==> config.mk <==
export PLATFORM = asap7
export DESIGN_NAME = cmd_deframer
export DESIGN_NICKNAME = d
export VERILOG_FILES = /design/src/rtl/cmd_deframer.sv
export SDC_FILE = /design/constraint.sdc
export NUM_CORES = 1
export LEC_CHECK = 0
export ABC_AREA = 1
export BUFFER_PORTS_ARGS = -buffer_cell BUFx2_ASAP7_75t_R
export CAP_MARGIN = 20
export CORE_UTILIZATION = 50
export CORNER = WC
export DETAILED_ROUTE_END_ITERATION = 8
export GPL_TIMING_DRIVEN = 0
export PLACE_DENSITY = 0.84
export SKIP_CTS_REPAIR_TIMING = 1
export SLEW_MARGIN = 5
export SYNTH_ARGS = -nofsm -noshare
export SYNTH_HDL_FRONTEND = slang
export SYNTH_SLANG_ARGS = --single-unit
==> constraint.sdc <==
# times in ps, capacitances in fF
create_clock -name clk -period 380 [get_ports clk]
set_clock_uncertainty 5 [all_clocks]
set_input_delay 19 -clock clk [delete_from_list [all_inputs] [get_ports clk]]
set_output_delay 19 -clock clk [all_outputs]
set_load 1 [all_outputs]
==> src/rtl/cmd_deframer.sv <==
// cmd_deframer
// Turns the SUMP host byte stream into whole commands for the analyzer core.
// Opcodes 0x00-0x7F are single-byte commands. Opcodes 0x80-0xFF are followed
// by four payload bytes, least significant byte first. If a long frame stalls
// for TMO cycles, the partial frame is thrown away. This keeps a lost byte from
// shifting every later command out of step.
//
// Ports
//   clk         system clock, single domain
//   rst         synchronous active-high reset
//   rxd_tvalid  host byte valid
//   rxd_tdata   host byte
//   rxd_tready  low only in the reset cycle; one byte per clock otherwise
//   cmd_valid   one-cycle pulse when cmd_code/cmd_data carry a new command
//   cmd_code    opcode of the last completed command
//   cmd_data    payload of the last completed command (0 for short ones)
//   err_tmo     one-cycle pulse when a stalled long frame is discarded
//   cmd_cnt     number of completed commands, wraps at 16 bits
module cmd_deframer #(
    parameter int TMO = 100000,
    parameter int TMW = 17
) (
    input  logic        clk,
    input  logic        rst,
    input  logic        rxd_tvalid,
    input  logic [7:0]  rxd_tdata,
    output logic        rxd_tready,
    output logic        cmd_valid,
    output logic [7:0]  cmd_code,
    output logic [31:0] cmd_data,
    output logic        err_tmo,
    output logic [15:0] cmd_cnt
);

    typedef enum logic {
        S_IDLE,
        S_DATA
    } state_t;

    localparam logic [TMW-1:0] TMO_LAST = TMW'(TMO - 1);

    state_t         r_state;
    state_t         w_stateNext;

    logic           r_ready;
    logic           r_cmdValid;
    logic [7:0]     r_cmdCode;
    logic [31:0]    r_cmdData;
    logic           r_errTmo;
    logic [15:0]    r_cmdCnt;

    logic [7:0]     r_opcode;
    logic [23:0]    r_asm;
    logic [1:0]     r_idx;
    logic [TMW-1:0] r_tmo;

    logic           w_accept;
    logic           w_emitShort;
    logic           w_loadOpcode;
    logic           w_storeByte;
    logic           w_emitLong;
    logic           w_timeout;

    assign w_accept = rxd_tvalid & r_ready;

    always_ff @(posedge clk) begin
        if (rst) begin
            r_state <= S_IDLE;
        end else begin
            r_state <= w_stateNext;
        end
    end

    // Acceptance has priority over timeout expiry in DATA: a byte that lands
    // on the last allowed cycle still keeps the frame alive.
    always_comb begin
        w_stateNext  = r_state;
        w_emitShort  = 1'b0;
        w_loadOpcode = 1'b0;
        w_storeByte  = 1'b0;
        w_emitLong   = 1'b0;
        w_timeout    = 1'b0;
        case (r_state)
            S_IDLE: begin
                if (w_accept) begin
                    if (!rxd_tdata[7]) begin
                        w_emitShort = 1'b1;
                    end else begin
                        w_loadOpcode = 1'b1;
                        w_stateNext  = S_DATA;
                    end
                end
            end
            S_DATA: begin
                if (w_accept) begin
                    w_storeByte = 1'b1;
                    if (r_idx == 2'd3) begin
                        w_emitLong  = 1'b1;
                        w_stateNext = S_IDLE;
                    end
                end else if (r_tmo == TMO_LAST) begin
                    w_timeout   = 1'b1;
                    w_stateNext = S_IDLE;
                end
            end
            default: begin
                w_stateNext = S_IDLE;
            end
        endcase
    end

    // Only the first three payload bytes are held in the assembly register.
    // The fourth byte goes straight into the top of cmd_data.
    always_ff @(posedge clk) begin
        if (rst) begin
            r_ready    <= 1'b0;
            r_cmdValid <= 1'b0;
            r_cmdCode  <= 8'h00;
            r_cmdData  <= 32'h0;
            r_errTmo   <= 1'b0;
            r_cmdCnt   <= 16'h0;
            r_opcode   <= 8'h00;
            r_asm      <= 24'h0;
            r_idx      <= 2'd0;
            r_tmo      <= '0;
        end else begin
            r_ready    <= 1'b1;
            r_cmdValid <= w_emitShort | w_emitLong;
            r_errTmo   <= w_timeout;

            if (w_emitShort) begin
                r_cmdCode <= rxd_tdata;
                r_cmdData <= 32'h0;
                r_cmdCnt  <= r_cmdCnt + 16'd1;
            end

            if (w_loadOpcode) begin
                r_opcode <= rxd_tdata;
                r_idx    <= 2'd0;
                r_tmo    <= '0;
            end

            if (w_storeByte) begin
                case (r_idx)
                    2'd0:    r_asm[7:0]   <= rxd_tdata;
                    2'd1:    r_asm[15:8]  <= rxd_tdata;
                    2'd2:    r_asm[23:16] <= rxd_tdata;
                    default: ;
                endcase
                r_idx <= r_idx + 2'd1;
                r_tmo <= '0;
            end else if (r_state == S_DATA && r_tmo != TMO_LAST) begin
                // Saturates at TMO_LAST; leaving DATA makes wrapping moot anyway.
                r_tmo <= r_tmo + TMW'(1);
            end

            if (w_emitLong) begin
                r_cmdCode <= r_opcode;
                r_cmdData <= {rxd_tdata, r_asm};
                r_cmdCnt  <= r_cmdCnt + 16'd1;
            end
        end
    end

    assign rxd_tready = r_ready;
    assign cmd_valid  = r_cmdValid;
    assign cmd_code   = r_cmdCode;
    assign cmd_data   = r_cmdData;
    assign err_tmo    = r_errTmo;
    assign cmd_cnt    = r_cmdCnt;

endmodule

After elaboration in Yosys (flattened, before gate mapping). Index checks and enable logic that the tools add are counted. W data, S select, Z words.

Mux-type cells: 27. Equal/unequal tests: 5. Magnitude comparators: 0. Divide/modulo/power cells: 0. Shifts and indexed selects: 0. $add $sub $neg: 3. $mul: 0. Bitwise gates (word level): 3. Reductions and logical operators: 10.

Operators with widths (count): $mux W32 (2); $mux W17 (2); $mux W16 (2); $add A17 B1 Y17 const B (1); $eq A17 B17 Y1 const B (1); $ne A17 B17 Y1 const B (1); $add A16 B1 Y16 const B (1); $mux W1 (16); $mux W8 (2); $reduce_and A2 Y1 (3); $reduce_bool A2 Y1 (3); $eq A2 B2 Y1 const B (2); $mux W2 (2); $reduce_or A3 Y1 (1); $add A2 B1 Y2 const B (1); $eq A2 B1 Y1 const B (1); $logic_not A2 Y1 (1); $pmux W1 S2 (1); $reduce_or A2 Y1 (1); $and A1 B1 Y1 (1); $logic_and A1 B1 Y1 (1); $not A1 Y1 (1); $or A1 B1 Y1 (1).

Input bits: 11. Memory bits (read-only): 0. Bits in writable memories: 0. Register bits after elaboration: 111. Output and inout bits: 59. Bits in latches: 0. Logic and storage cells: 61. Memories: 0.

Logic depth before layout (Yosys ltp). Gate-level depths: netlist of run 1.

Depth in word-level cells: 5. Depth in mapped cells: 9. Depth with buffers taken out: 9.

Worst setup path after synthesis of run 1. OpenSTA, ideal clock, no wires.

Path kind: reg-to-reg. Start point: register r_tmo[0]. End point: register r_tmo[14]. Library setup time: 30.0 ps. Period minus slack after synthesis: 389.2 ps. Data arrival time: 354.2 ps. Required time: 345.0 ps. Setup slack: -9.2 ps. Stages on the path, launching flop included: 10. Buffers on the path: 1. Cells stage by stage: DFFHQNx1 -> NOR2x2 -> NAND2x2 -> INVx2 -> NAND3x2 -> OAI21x1 -> INVx3 -> BUFx12f -> OAI21x1 -> AOI21x1.

Word-level cells in the longest chain between the ends: 3. Elaborated cells on any way between the ends: 5. Those cells by class: add/sub: 1; eq/ne: 1; mux: 1; reduce/logical: 2.

RTL lines: start, declared (RTL line 55) `logic [TMW-1:0] r_tmo;`; start signal, assigned (RTL line 154) `r_tmo <= r_tmo + TMW'(1);`; branches (longest 3 deep; another with $add A17 B1 Y17).

Several ways; the timed one is not identified. A chain may end at the register's enable or synchronous reset.

Worst setup path after layout of run 1.
Start point: register r_tmo[7]. End point: register r_tmo[6].

Word-level cells in the longest chain between the ends: 3. Elaborated cells on any way between the ends: 4. Those cells by class: eq/ne: 1; mux: 1; reduce/logical: 2.

RTL lines: $ne A17 B17 Y1 * (RTL line 152) `end else if (r_state == S_DATA && r_tmo != TMO_LAST) begin`; $logic_and A1 B1 Y1 * (RTL line 152); $mux W17 / $reduce_bool A2 Y1 (equally long branches).

Mark *: on every way between the ends. The rest lies on a longest branch, timed or not.

==> run summary, run 1 <==
vias in the first global route: 5217
most frequent cell after synthesis: INVx1
1st-iter DRT viols: 100
worst slew pin tran: 102 ps
Finished Cell Area: 98.2 µm²
worst r2r path cells: 9
CTS tree: done
GRT overflow: 0
Pleak: 1350 nW
Top Ports: 70
CTS buffer count: 9
outcome: finished with violations
Peak Freq: 2450 MHz
die area: 219 µm²
die height: 14.8 µm
nets@finish: 805
clock sink count: 111
Clock transition at path regs: 48 ps
Initial Util: 50.6%
worst slack, placed: -40.7 ps
total track usage: 8.77%
area share of the largest cell type after synthesis: 39.6%
I/O Buffers: 68
later-pin clock latency in the skew report: 100 ps
Setup TNS: -372 ps
core box area: 162 µm²
routability cong.: 0.558
first-pass GRT wire length: 2.43 mm
Pwr Total: 0.464 mW
Syn Inst Count: 645
number of synthesis warnings: 1
Via Count: 5832
layout cell share with drive strength beyond 1: 37.8%
M4 Usage GRT: 1.79%
Setup WS post-layout: -28.0 ps
Max VDD drop: 2.10 mV
mapped cell area: 81.8 µm²
FF+latch count, synth: 111
placed standard-cell area: 89.6 µm²
Initial DRT Pass Iterations: 4
Slew Limit Fails: 0
ratio of final minimum period to clock period: 107%
minimum clock period: 408 ps
WHS Path Cells: 5
failing checks: negative setup slack
drt wl/cell: 1.92 µm
clk buf depth: 2
crit path max fanout: 5
number of vias per cell: 6.55
Synth top cells by count: INVx1, DFFHQNx1, NOR2x1, NAND2x1, AOI21x1
Reg2Reg Setup Slack: -28 ps
DRC Markers: 0
main area contributors after synthesis: DFFHQNx1, NOR2x1, INVx1
type of origin of the critical path: flip-flop
RR Startpoint: r_tmo[7]
final setup vio count: 30
H-tree Lvls: 3
final WL: 1.71 mm
chip width: 14.8 µm
total inserted antenna cells: 0
DP HPWL: 1.18 mm
syn_area_per_cell: 0.127 µm²
post-synth top area cell: DFFHQNx1
WS Path Type: flip-flop to flip-flop
Critical path origin: r_tmo[7]
Hold Crit Start: rxd_tdata[3]
clock root buffer: BUFx4
Pwr Density: 4730 nW/µm²
GR Layer Usage M3: 18.2%
distinct cell type count of the synthesized netlist: 33
Top FF cell, synth: DFFHQNx1
GR peak layer: M2
asr flop ratio synth: 0%
Arrival @ worst endpoint: 481 ps
Routed Antenna Nets: 0
Worst Path Required: 453 ps
element type at the critical path end: flip-flop
final hold vios: 0
post-synth net total: 656
synthesis-to-finish area growth: 20.0%
maxcap violations: 0
row count: 47
Hold Path Class: input pin to flip-flop
Rel. slew slack: 68.2%
RSZ-0062 raised after global routing: yes
GR M2 Demand/Resource: 19.1%
register area share after synthesis: 39.6%
largest net degree at the start of global routing: 18
[critical path, cell delays in order, from the launching register on]
cell,delay (ps)
DFFHQNx1,97
INVx1,42
NAND2x1,22
NOR2x1,28
NAND3x2,21
OAI21x1,53
BUFx3,48
BUFx6f,31
NAND3x1,17
AOI21x1,22
[cells in the final DEF, fill, tap and decap left out, types with 12 or more instances in the layout]
master and count:
AOI22x1 25, AND2x2 20, DFFHQNx1 111, OA21x2 27
BUFx2 149, BUFx6f 15, NAND3x1 17, NOR2x1 55
AOI21x1 38, OAI21x1 14, OA211x2 16, INVx1 112
AO21x1 36, NAND2x1 54, AND3x1 12
[per-layer routing]
layer / routed length (µm) / share of wire (%)
M4: 135 / 7.9
M3: 910 / 53
M7: 0 / 0
M6: 0 / 0
M5: 59 / 3.4
M2: 606 / 35
[layout make-up]
cell class	instances	area (µm²)
inverters	126	5.85
fillers	736	63.6
well taps	94	2.74
repair buffers	139	10.8
clock inverters	4	0.583
multi-input cells	360	39.4
clock buffers	10	1.04
flip-flops and latches	111	32.4
plain buffers	47	5.42
[cell families (layout without fill, tap and decap cells)]
group	after synthesis	count (layout)	share of synthesized area, %
and+or+nand+nor	191	191	23.6
buffers and inverters	174	326	13.0
AOI/OAI and AO/OA	165	165	23.0
DFF	111	111	39.6
xor gates and xnor gates	4	4	0.784
[path summary, 6_finish.rpt]
path | end
worst max-delay path | r_tmo[6]
worst max register to register | r_tmo[6]
worst min register to register | r_asm[14]
worst min-delay path | cmd_data[27]
[power breakdown]
part	internal (mW)	total, mW	switching, mW	leakage, nW
sequential	0.275	0.277	0.00183	282
combinational	0.0239	0.0554	0.0305	1050
clock	0.0425	0.132	0.0892	22.9
total	0.341	0.464	0.122	1350
[state kept, by name, summed over array words and instances, names as in the netlist]
register and cells:
rxd_tready 1, r_idx 2, cmd_cnt 16, err_tmo 1, cmd_valid 1, cmd_code 8
r_state 1, r_opcode 8, r_tmo 17, r_asm 24, cmd_data 32
[per-stage QoR]
stage	cells	hold slack (ps)	utilization, %
3_3_place_gp	807	61.1	55.4
4_1_cts	821	-54.9	56.4
5_1_grt	891	-0.796	60.7
3_5_place_dp	807	61.1	55.4
6_report	891	6.88	60.7
2_1_floorplan	645	22.0	-
No activity file was read; power rests on OpenSTA's default activity.
==> run 2, diff against run 1 <==
CTS_CLUSTER_DIAMETER = 30   (was unset)
REMOVE_ABC_BUFFERS = 1   (was unset)
==> run 2 against run 1 <==
  * The run still ends with negative setup slack unresolved
  * Global-route usage is 0.53 points lower
  * Worst hold slack worse by 1.7 ps
  * Largest cell class unchanged
  * Via count is 1.3% higher
==> run summary, run 2 (synthesis results as in run 1) <==
clock root buffer: BUFx4
Pleak: 1440 nW (+6.0%)
CTS tree: done
WHS Path Cells: 5 (unchanged)
switch share: 25.8% (-0.41 points)
final setup vio count: 78 (+160%)
Slew Limit Fails: 0 (unchanged)
outcome: finished with violations
Multi-input gate area: 40.8 µm² (+3.4%)
drt wl/cell: 1.98 µm (+2.8%)
CTS buffer count: 9 (unchanged)
number of vias per cell: 6.64 (+1.5%)
Top Ports: 70 (unchanged)
clock share of power: 32.7% (+4.3 points)
Pwr Total: 0.500 mW (+7.7%)
Switching Power: 0.129 mW (+6.0%)
Hold Crit Start: rst
DP HPWL: 1.06 mm (-10%)
final WL: 1.76 mm (+2.7%)
final hold vios: 0 (unchanged)
Reg area: 32.4 µm² (unchanged)
RR Startpoint: r_idx[1]
chip width: 14.8 µm (unchanged)
Worst Path Required: 454 ps (about the same)
Critical path origin: r_idx[1]
core box area: 162 µm² (unchanged)
routability cong.: 0.541 (-3.0%)
maxcap violations: 0 (unchanged)
worst slew pin tran: 147 ps (+45.9 ps)
total track usage: 8.24% (-0.53 points)
Post-Layout Cell Count: 890 (-0.11%)
minimum clock period: 412 ps (+3.90 ps)
commonest non-fill, non-tap cells in the layout: BUFx2, INVx1, DFFHQNx1
I/O Buffers: 69 (+1.5%)
synthesis-to-finish area growth: 24.0%
first-pass GRT wire length: 2.33 mm (-4.5%)
Initial DRT Pass Iterations: 4 (unchanged)
element type at the critical path end: flip-flop
Internal: 0.370 mW (+8.3%)
failing checks: negative setup slack
clock sink count: 111 (unchanged)
layout cell share with drive strength beyond 1: 39.8% (+2.1 points)
RSZ-0062 raised after global routing: yes
Setup WS post-layout: -31.9 ps (-3.90 ps)
Via Count: 5910 (+1.3%)
Seq pwr share: 55.4% (-4.3 points)
Routed Antenna Nets: 0 (unchanged)
Pwr Density: 4930 nW/µm² (+4.3%)
largest net degree at the start of global routing: 41 (+23)
crit path max fanout: 5 (unchanged)
1st-iter DRT viols: 120 (+20%)
nets@finish: 802 (-0.37%)
GRT overflow: 0 (unchanged)
Fill cells: 644 (-13%)
DRC Markers: 0 (unchanged)
Comb power frac: 11.9% (about the same)
Arrival @ worst endpoint: 486 ps (+5 ps)
die area: 219 µm² (unchanged)
WS Path Type: flip-flop to flip-flop
Hold Path Class: input pin to flip-flop
Reg-to-Reg End: cmd_cnt[3]
Clock transition at path regs: 48 ps (about the same)
worst r2r path cells: 8 (-1)
max reg flops: 32 (unchanged)
die height: 14.8 µm (unchanged)
type of origin of the critical path: flip-flop
row count: 47 (unchanged)
Placed Instances: 772 (-4.3%)
ratio of final minimum period to clock period: 108% (+1.0 points)
clk buf depth: 2 (unchanged)
most common cell after layout, fill and taps aside: BUFx2
Hold EP: cmd_data[1]
Initial Util: 50.6% (unchanged)
later-pin clock latency in the skew report: 103 ps (+2 ps)
total inserted antenna cells: 0 (unchanged)
Rel. slew slack: 53.9% (-14 points)
Peak Freq: 2430 MHz (-0.95%)
H-tree Lvls: 3 (unchanged)
Max VDD drop: 2.67 mV (+27%)
vias in the first global route: 5166 (-0.98%)
Reg2Reg Setup Slack: -32 ps (-4 ps)
-- run 2: cell types whose count changed in the layout (fill, tap and decap cells not counted), moves of 5 or more --
cell / delta
NAND3x2: +5
NAND3x1: -5
NOR2x2: +5
BUFx4f: -5
BUFx2: -6
-- run 2: worst max path at each step --
stage                  endpoint  slack [ps]  cells after the start
floorplan           cmd_code[0]        -276                      6
global placement    cmd_code[4]        -373                      6
detailed placement  cmd_code[6]        -208                      7
CTS                 cmd_code[4]        -214                      7
global route         cmd_cnt[3]         -44                      8
finish               cmd_cnt[3]         -32                      8
-- run 2: final cells by class --
type                    count  area share (%)
flip-flops and latches    111            31.9
multi-input cells         361            40.2
repair buffers            175            15.8
inverters                 126            6.12
clock inverters             4           0.561
well taps                  94            2.70
clock buffers              12            1.61
repair inverters            7            1.12
-- run 2: stage by stage --
step / setup slack (ps) / setup TNS, ps / util, % / hold WS [ps] / cell area, µm²
CTS: -214 / -10585 / 55.0 / -57.7 / 88.9
global route: -44.0 / -1777 / 62.7 / 1.01 / 101
finish: -31.9 / -1056 / 62.7 / 5.19 / 101
floorplan: -276 / -11462 / - / 5.32 / 76.9
detailed placement: -208 / -9889 / 53.6 / 59.0 / 86.7
global placement: -373 / -24265 / 52.3 / 58.5 / 84.6
-- run 2: power by group through the flow --
stage | clock [mW] | sequential, mW | combinational [mW]
finish | 0.164 | 0.277 | 0.0594
global route | 0.172 | 0.277 | 0.0616
CTS | 0.163 | 0.277 | 0.0408
detailed placement | 0 | 0.289 | 0.0407
global placement | 0 | 0.289 | 0.0373
floorplan | 0 | 0.289 | 0.0270
-- run 2: layer usage --
layer | part of all wire [%] | routed length [µm] | global-route usage, % | vias to the layer above
M1 | - | - | - | 2317
M2 | 33 | 585 | 17.2 | 3206
M3 | 54 | 945 | 17.8 | 331
M4 | 10 | 178 | 2.40 | 56
M5 | 2.8 | 49 | 2.40 | 0
M6 | 0 | 0 | 0 | 0
M7 | 0 | 0 | 0 | -
-- run 2: critical path, cell delays in order (launching register included) --
cell and delay (ps):
DFFHQNx1 115, NOR2x1 47, NOR2x2 35, NOR2x2 32, BUFx6f 36, NAND2x2 23, NOR2x2 25, NAND2x1 31
AND3x1 39
==> run 3, diff against run 2 <==
ABC_AREA = unset   (was 1)
==> run 3 against run 2 <==
  * The flow still finishes with violations (negative setup slack)
  * Register-to-register slack lost 71 ps
  * Total power down 5.3%
  * Utilization increased by 0.37 points
  * First-iteration DRC count increased by 47%
  * Via count fell by 0.61%
  * Worst hold slack improved by 1.1 ps
  * Routed wire length is 1.5% lower
  * Combinational power shrank 19%
  * Worst setup slack worse by 71 ps
  * Area after synthesis down 6.0%
  * Synthesized cell count fell by 8.2%
  * Largest power group unchanged
==> run summary, run 3 <==
outcome: finished with violations
failing checks: negative setup slack
Initial Util: 51.2% (+0.62 points)
FF+latch count, synth: 111 (unchanged)
Worst Path Required: 452 ps (-2 ps)
post-synth top area cell: DFFHQNx1
synthesis-to-finish area growth: 23.3%
GRT overflow: 0 (unchanged)
ratio of final minimum period to clock period: 127% (+19 points)
Clock transition at path regs: 51 ps (+2 ps)
WS Path Type: flip-flop to flip-flop
RSZ-0062 raised after global routing: yes
vias in the first global route: 4870 (-5.7%)
crit path max fanout: 8 (+3)
CTS tree: done
Fill cells: 632 (-1.9%)
Pwr Density: 4990 nW/µm² (+1.3%)
syn_area_per_cell: 0.130 µm² (+2.5%)
Syn Inst Count: 592 (-8.2%)
post-synthesis simple-gate area fraction: 22.3% (-1.3 points)
number of synthesis warnings: 1 (unchanged)
Pleak: 1380 nW (-4.1%)
clock root buffer: BUFx4
asr flop ratio synth: 0% (unchanged)
clk buf depth: 2 (unchanged)
commonest non-fill, non-tap cells in the layout: BUFx2, DFFHQNx1, INVx1
Top Ports: 70 (unchanged)
die height: 14.4 µm (-2.6%)
total inserted antenna cells: 0 (unchanged)
row count: 45 (-4.3%)
Finished Cell Area: 94.8 µm² (-6.5%)
Max VDD drop: 2.75 mV (+2.7%)
element type at the critical path end: flip-flop
maxcap violations: 0 (unchanged)
routability cong.: 0.560 (+3.6%)
Pwr Total: 0.473 mW (-5.3%)
distinct cell type count of the synthesized netlist: 30 (-9.1%)
DRC Markers: 0 (unchanged)
first-pass GRT wire length: 2.29 mm (-1.5%)
Via Count: 5874 (-0.61%)
Peak Freq: 2070 MHz (-15%)
final WL: 1.73 mm (-1.5%)
Initial DRT Pass Iterations: 4 (unchanged)
most common cell after layout, fill and taps aside: BUFx2
main combinational cell family by area after synthesis: compound AO/OA/AOI/OAI gates
Synth top cells by count: DFFHQNx1, INVx1, BUFx2, OA211x2, AND2x2
DP HPWL: 982 µm (-7.4%)
most frequent cell after synthesis: DFFHQNx1
nets@finish: 730 (-9.0%)
layout cell share with drive strength beyond 1: 47.5% (+7.7 points)
drt wl/cell: 2.13 µm (+7.7%)
Adder-Cell Fraction of Synth Area: 0% (unchanged)
area share of the largest cell type after synthesis: 42.1% (+2.5 points)
max reg flops: 32 (unchanged)
Rel. slew slack: 53.8% (-0.12 points)
chip width: 14.4 µm (-2.6%)
register area share after synthesis: 42.1% (+2.5 points)
post-synthesis compound-gate area fraction: 22.9% (-0.12 points)
H-tree Lvls: 3 (unchanged)
die area: 207 µm² (-5.2%)
Post-Layout Cell Count: 814 (-8.5%)
Arrival @ worst endpoint: 555 ps (+69 ps)
worst slew pin tran: 148 ps (+0.397 ps)
core box area: 150 µm² (-7.1%)
Top FF cell, synth: DFFHQNx1
mapped cell area: 76.9 µm² (-6.0%)
Setup TNS: -5353 ps (-4298 ps)
clock sink count: 111 (unchanged)
I/O Buffers: 69 (unchanged)
largest net degree at the start of global routing: 46 (+12%)
Setup WS post-layout: -103 ps (-71.0 ps)
minimum clock period: 483 ps (+71.0 ps)
CTS buffer count: 9 (unchanged)
Slew Limit Fails: 0 (unchanged)
later-pin clock latency in the skew report: 102 ps (about the same)
number of vias per cell: 7.22 (+8.7%)
type of origin of the critical path: flip-flop
main area contributors after synthesis: DFFHQNx1, OA211x2, BUFx2
final setup vio count: 90 (+15%)
Finished Core Util: 63.1% (+0.37 points)
total track usage: 8.29% (+0.048 points)
Hold Path Class: input pin to flip-flop
Placed Instances: 687 (-11%)
final hold vios: 0 (unchanged)
1st-iter DRT viols: 176 (+47%)
Routed Antenna Nets: 0 (unchanged)
placed standard-cell area: 80.9 µm² (-6.7%)
XOR/XNOR Fraction of Synth Area: 0.834% (+0.050 points)
==> run 3: changes by cell type after synthesis, moves of 25 or more <==
cell / previous run / this run
AOI22x1: 25 / 0
AOI21x1: 38 / 5
AND2x2: 21 / 46
INVx1: 117 / 85
OA211x2: 16 / 47
BUFx2: 30 / 71
NOR2x1: 59 / 10
==> run 3: worst max-delay path: stages (launching register included) <==
cell and delay, ps:
DFFHQNx2 115, BUFx6f 44, BUFx6f 28, OR5x2 96, BUFx6f 37, BUFx12f 29
BUFx12f 29, OA211x2 49, AOI211x1 22
==> run 3: stage by stage <==
| step | worst slack, ps | hold WS, ps |
|---|---|---|
| CTS | -207 | -34.4 |
| floorplan | -210 | 5.32 |
| global route | -107 | 1.47 |
| detailed placement | -197 | 80.9 |
| finish | -103 | 6.28 |
| global placement | -427 | 76.7 |
==> run 3: cell families after synthesis <==
family,count (synthesis)
AO/OA/AOI/OAI,135
AND/OR/NAND/NOR,184
XOR/XNOR,4
flip-flops,111
buffers and inverters,158
==> run 3: final timing paths <==
path	depth (start not counted)	slack [ps]	start	endpoint
max	8	-103	r_state	cmd_code[1]
min	4	6	rst	cmd_cnt[1]
max reg2reg	8	-103	r_state	cmd_code[1]
min reg2reg	1	81	cmd_code[0]	cmd_code[0]
==> run 3: layout make-up <==
cell class | count | area [µm²] | area share [%]
Sequential cell | 111 | 32.4 | 34.2
Tap cell | 90 | 2.62 | 2.77
Inverter | 85 | 3.86 | 4.08
Multi-Input combinational cell | 329 | 37.5 | 39.5
Timing Repair Buffer | 183 | 16.3 | 17.2
Clock buffer | 12 | 1.31 | 1.38
Clock inverter | 4 | 0.846 | 0.892
==> run 3: layer usage <==
layer / track usage, % / wire length (µm) / vias to the layer above
M5: 2.33 / 42 / 0
M2: 18.0 / 578 / 3091
M4: 3.47 / 240 / 58
M7: 0 / 0 / -
M6: 0 / 0 / 0
M1: - / - / 2269
M3: 16.6 / 871 / 456
==> run 3: power by group <==
group | switching, mW | internal [mW] | total, mW
combinational | 0.0247 | 0.0227 | 0.0484
clock | 0.0930 | 0.0541 | 0.147
sequential | 0.00295 | 0.275 | 0.278
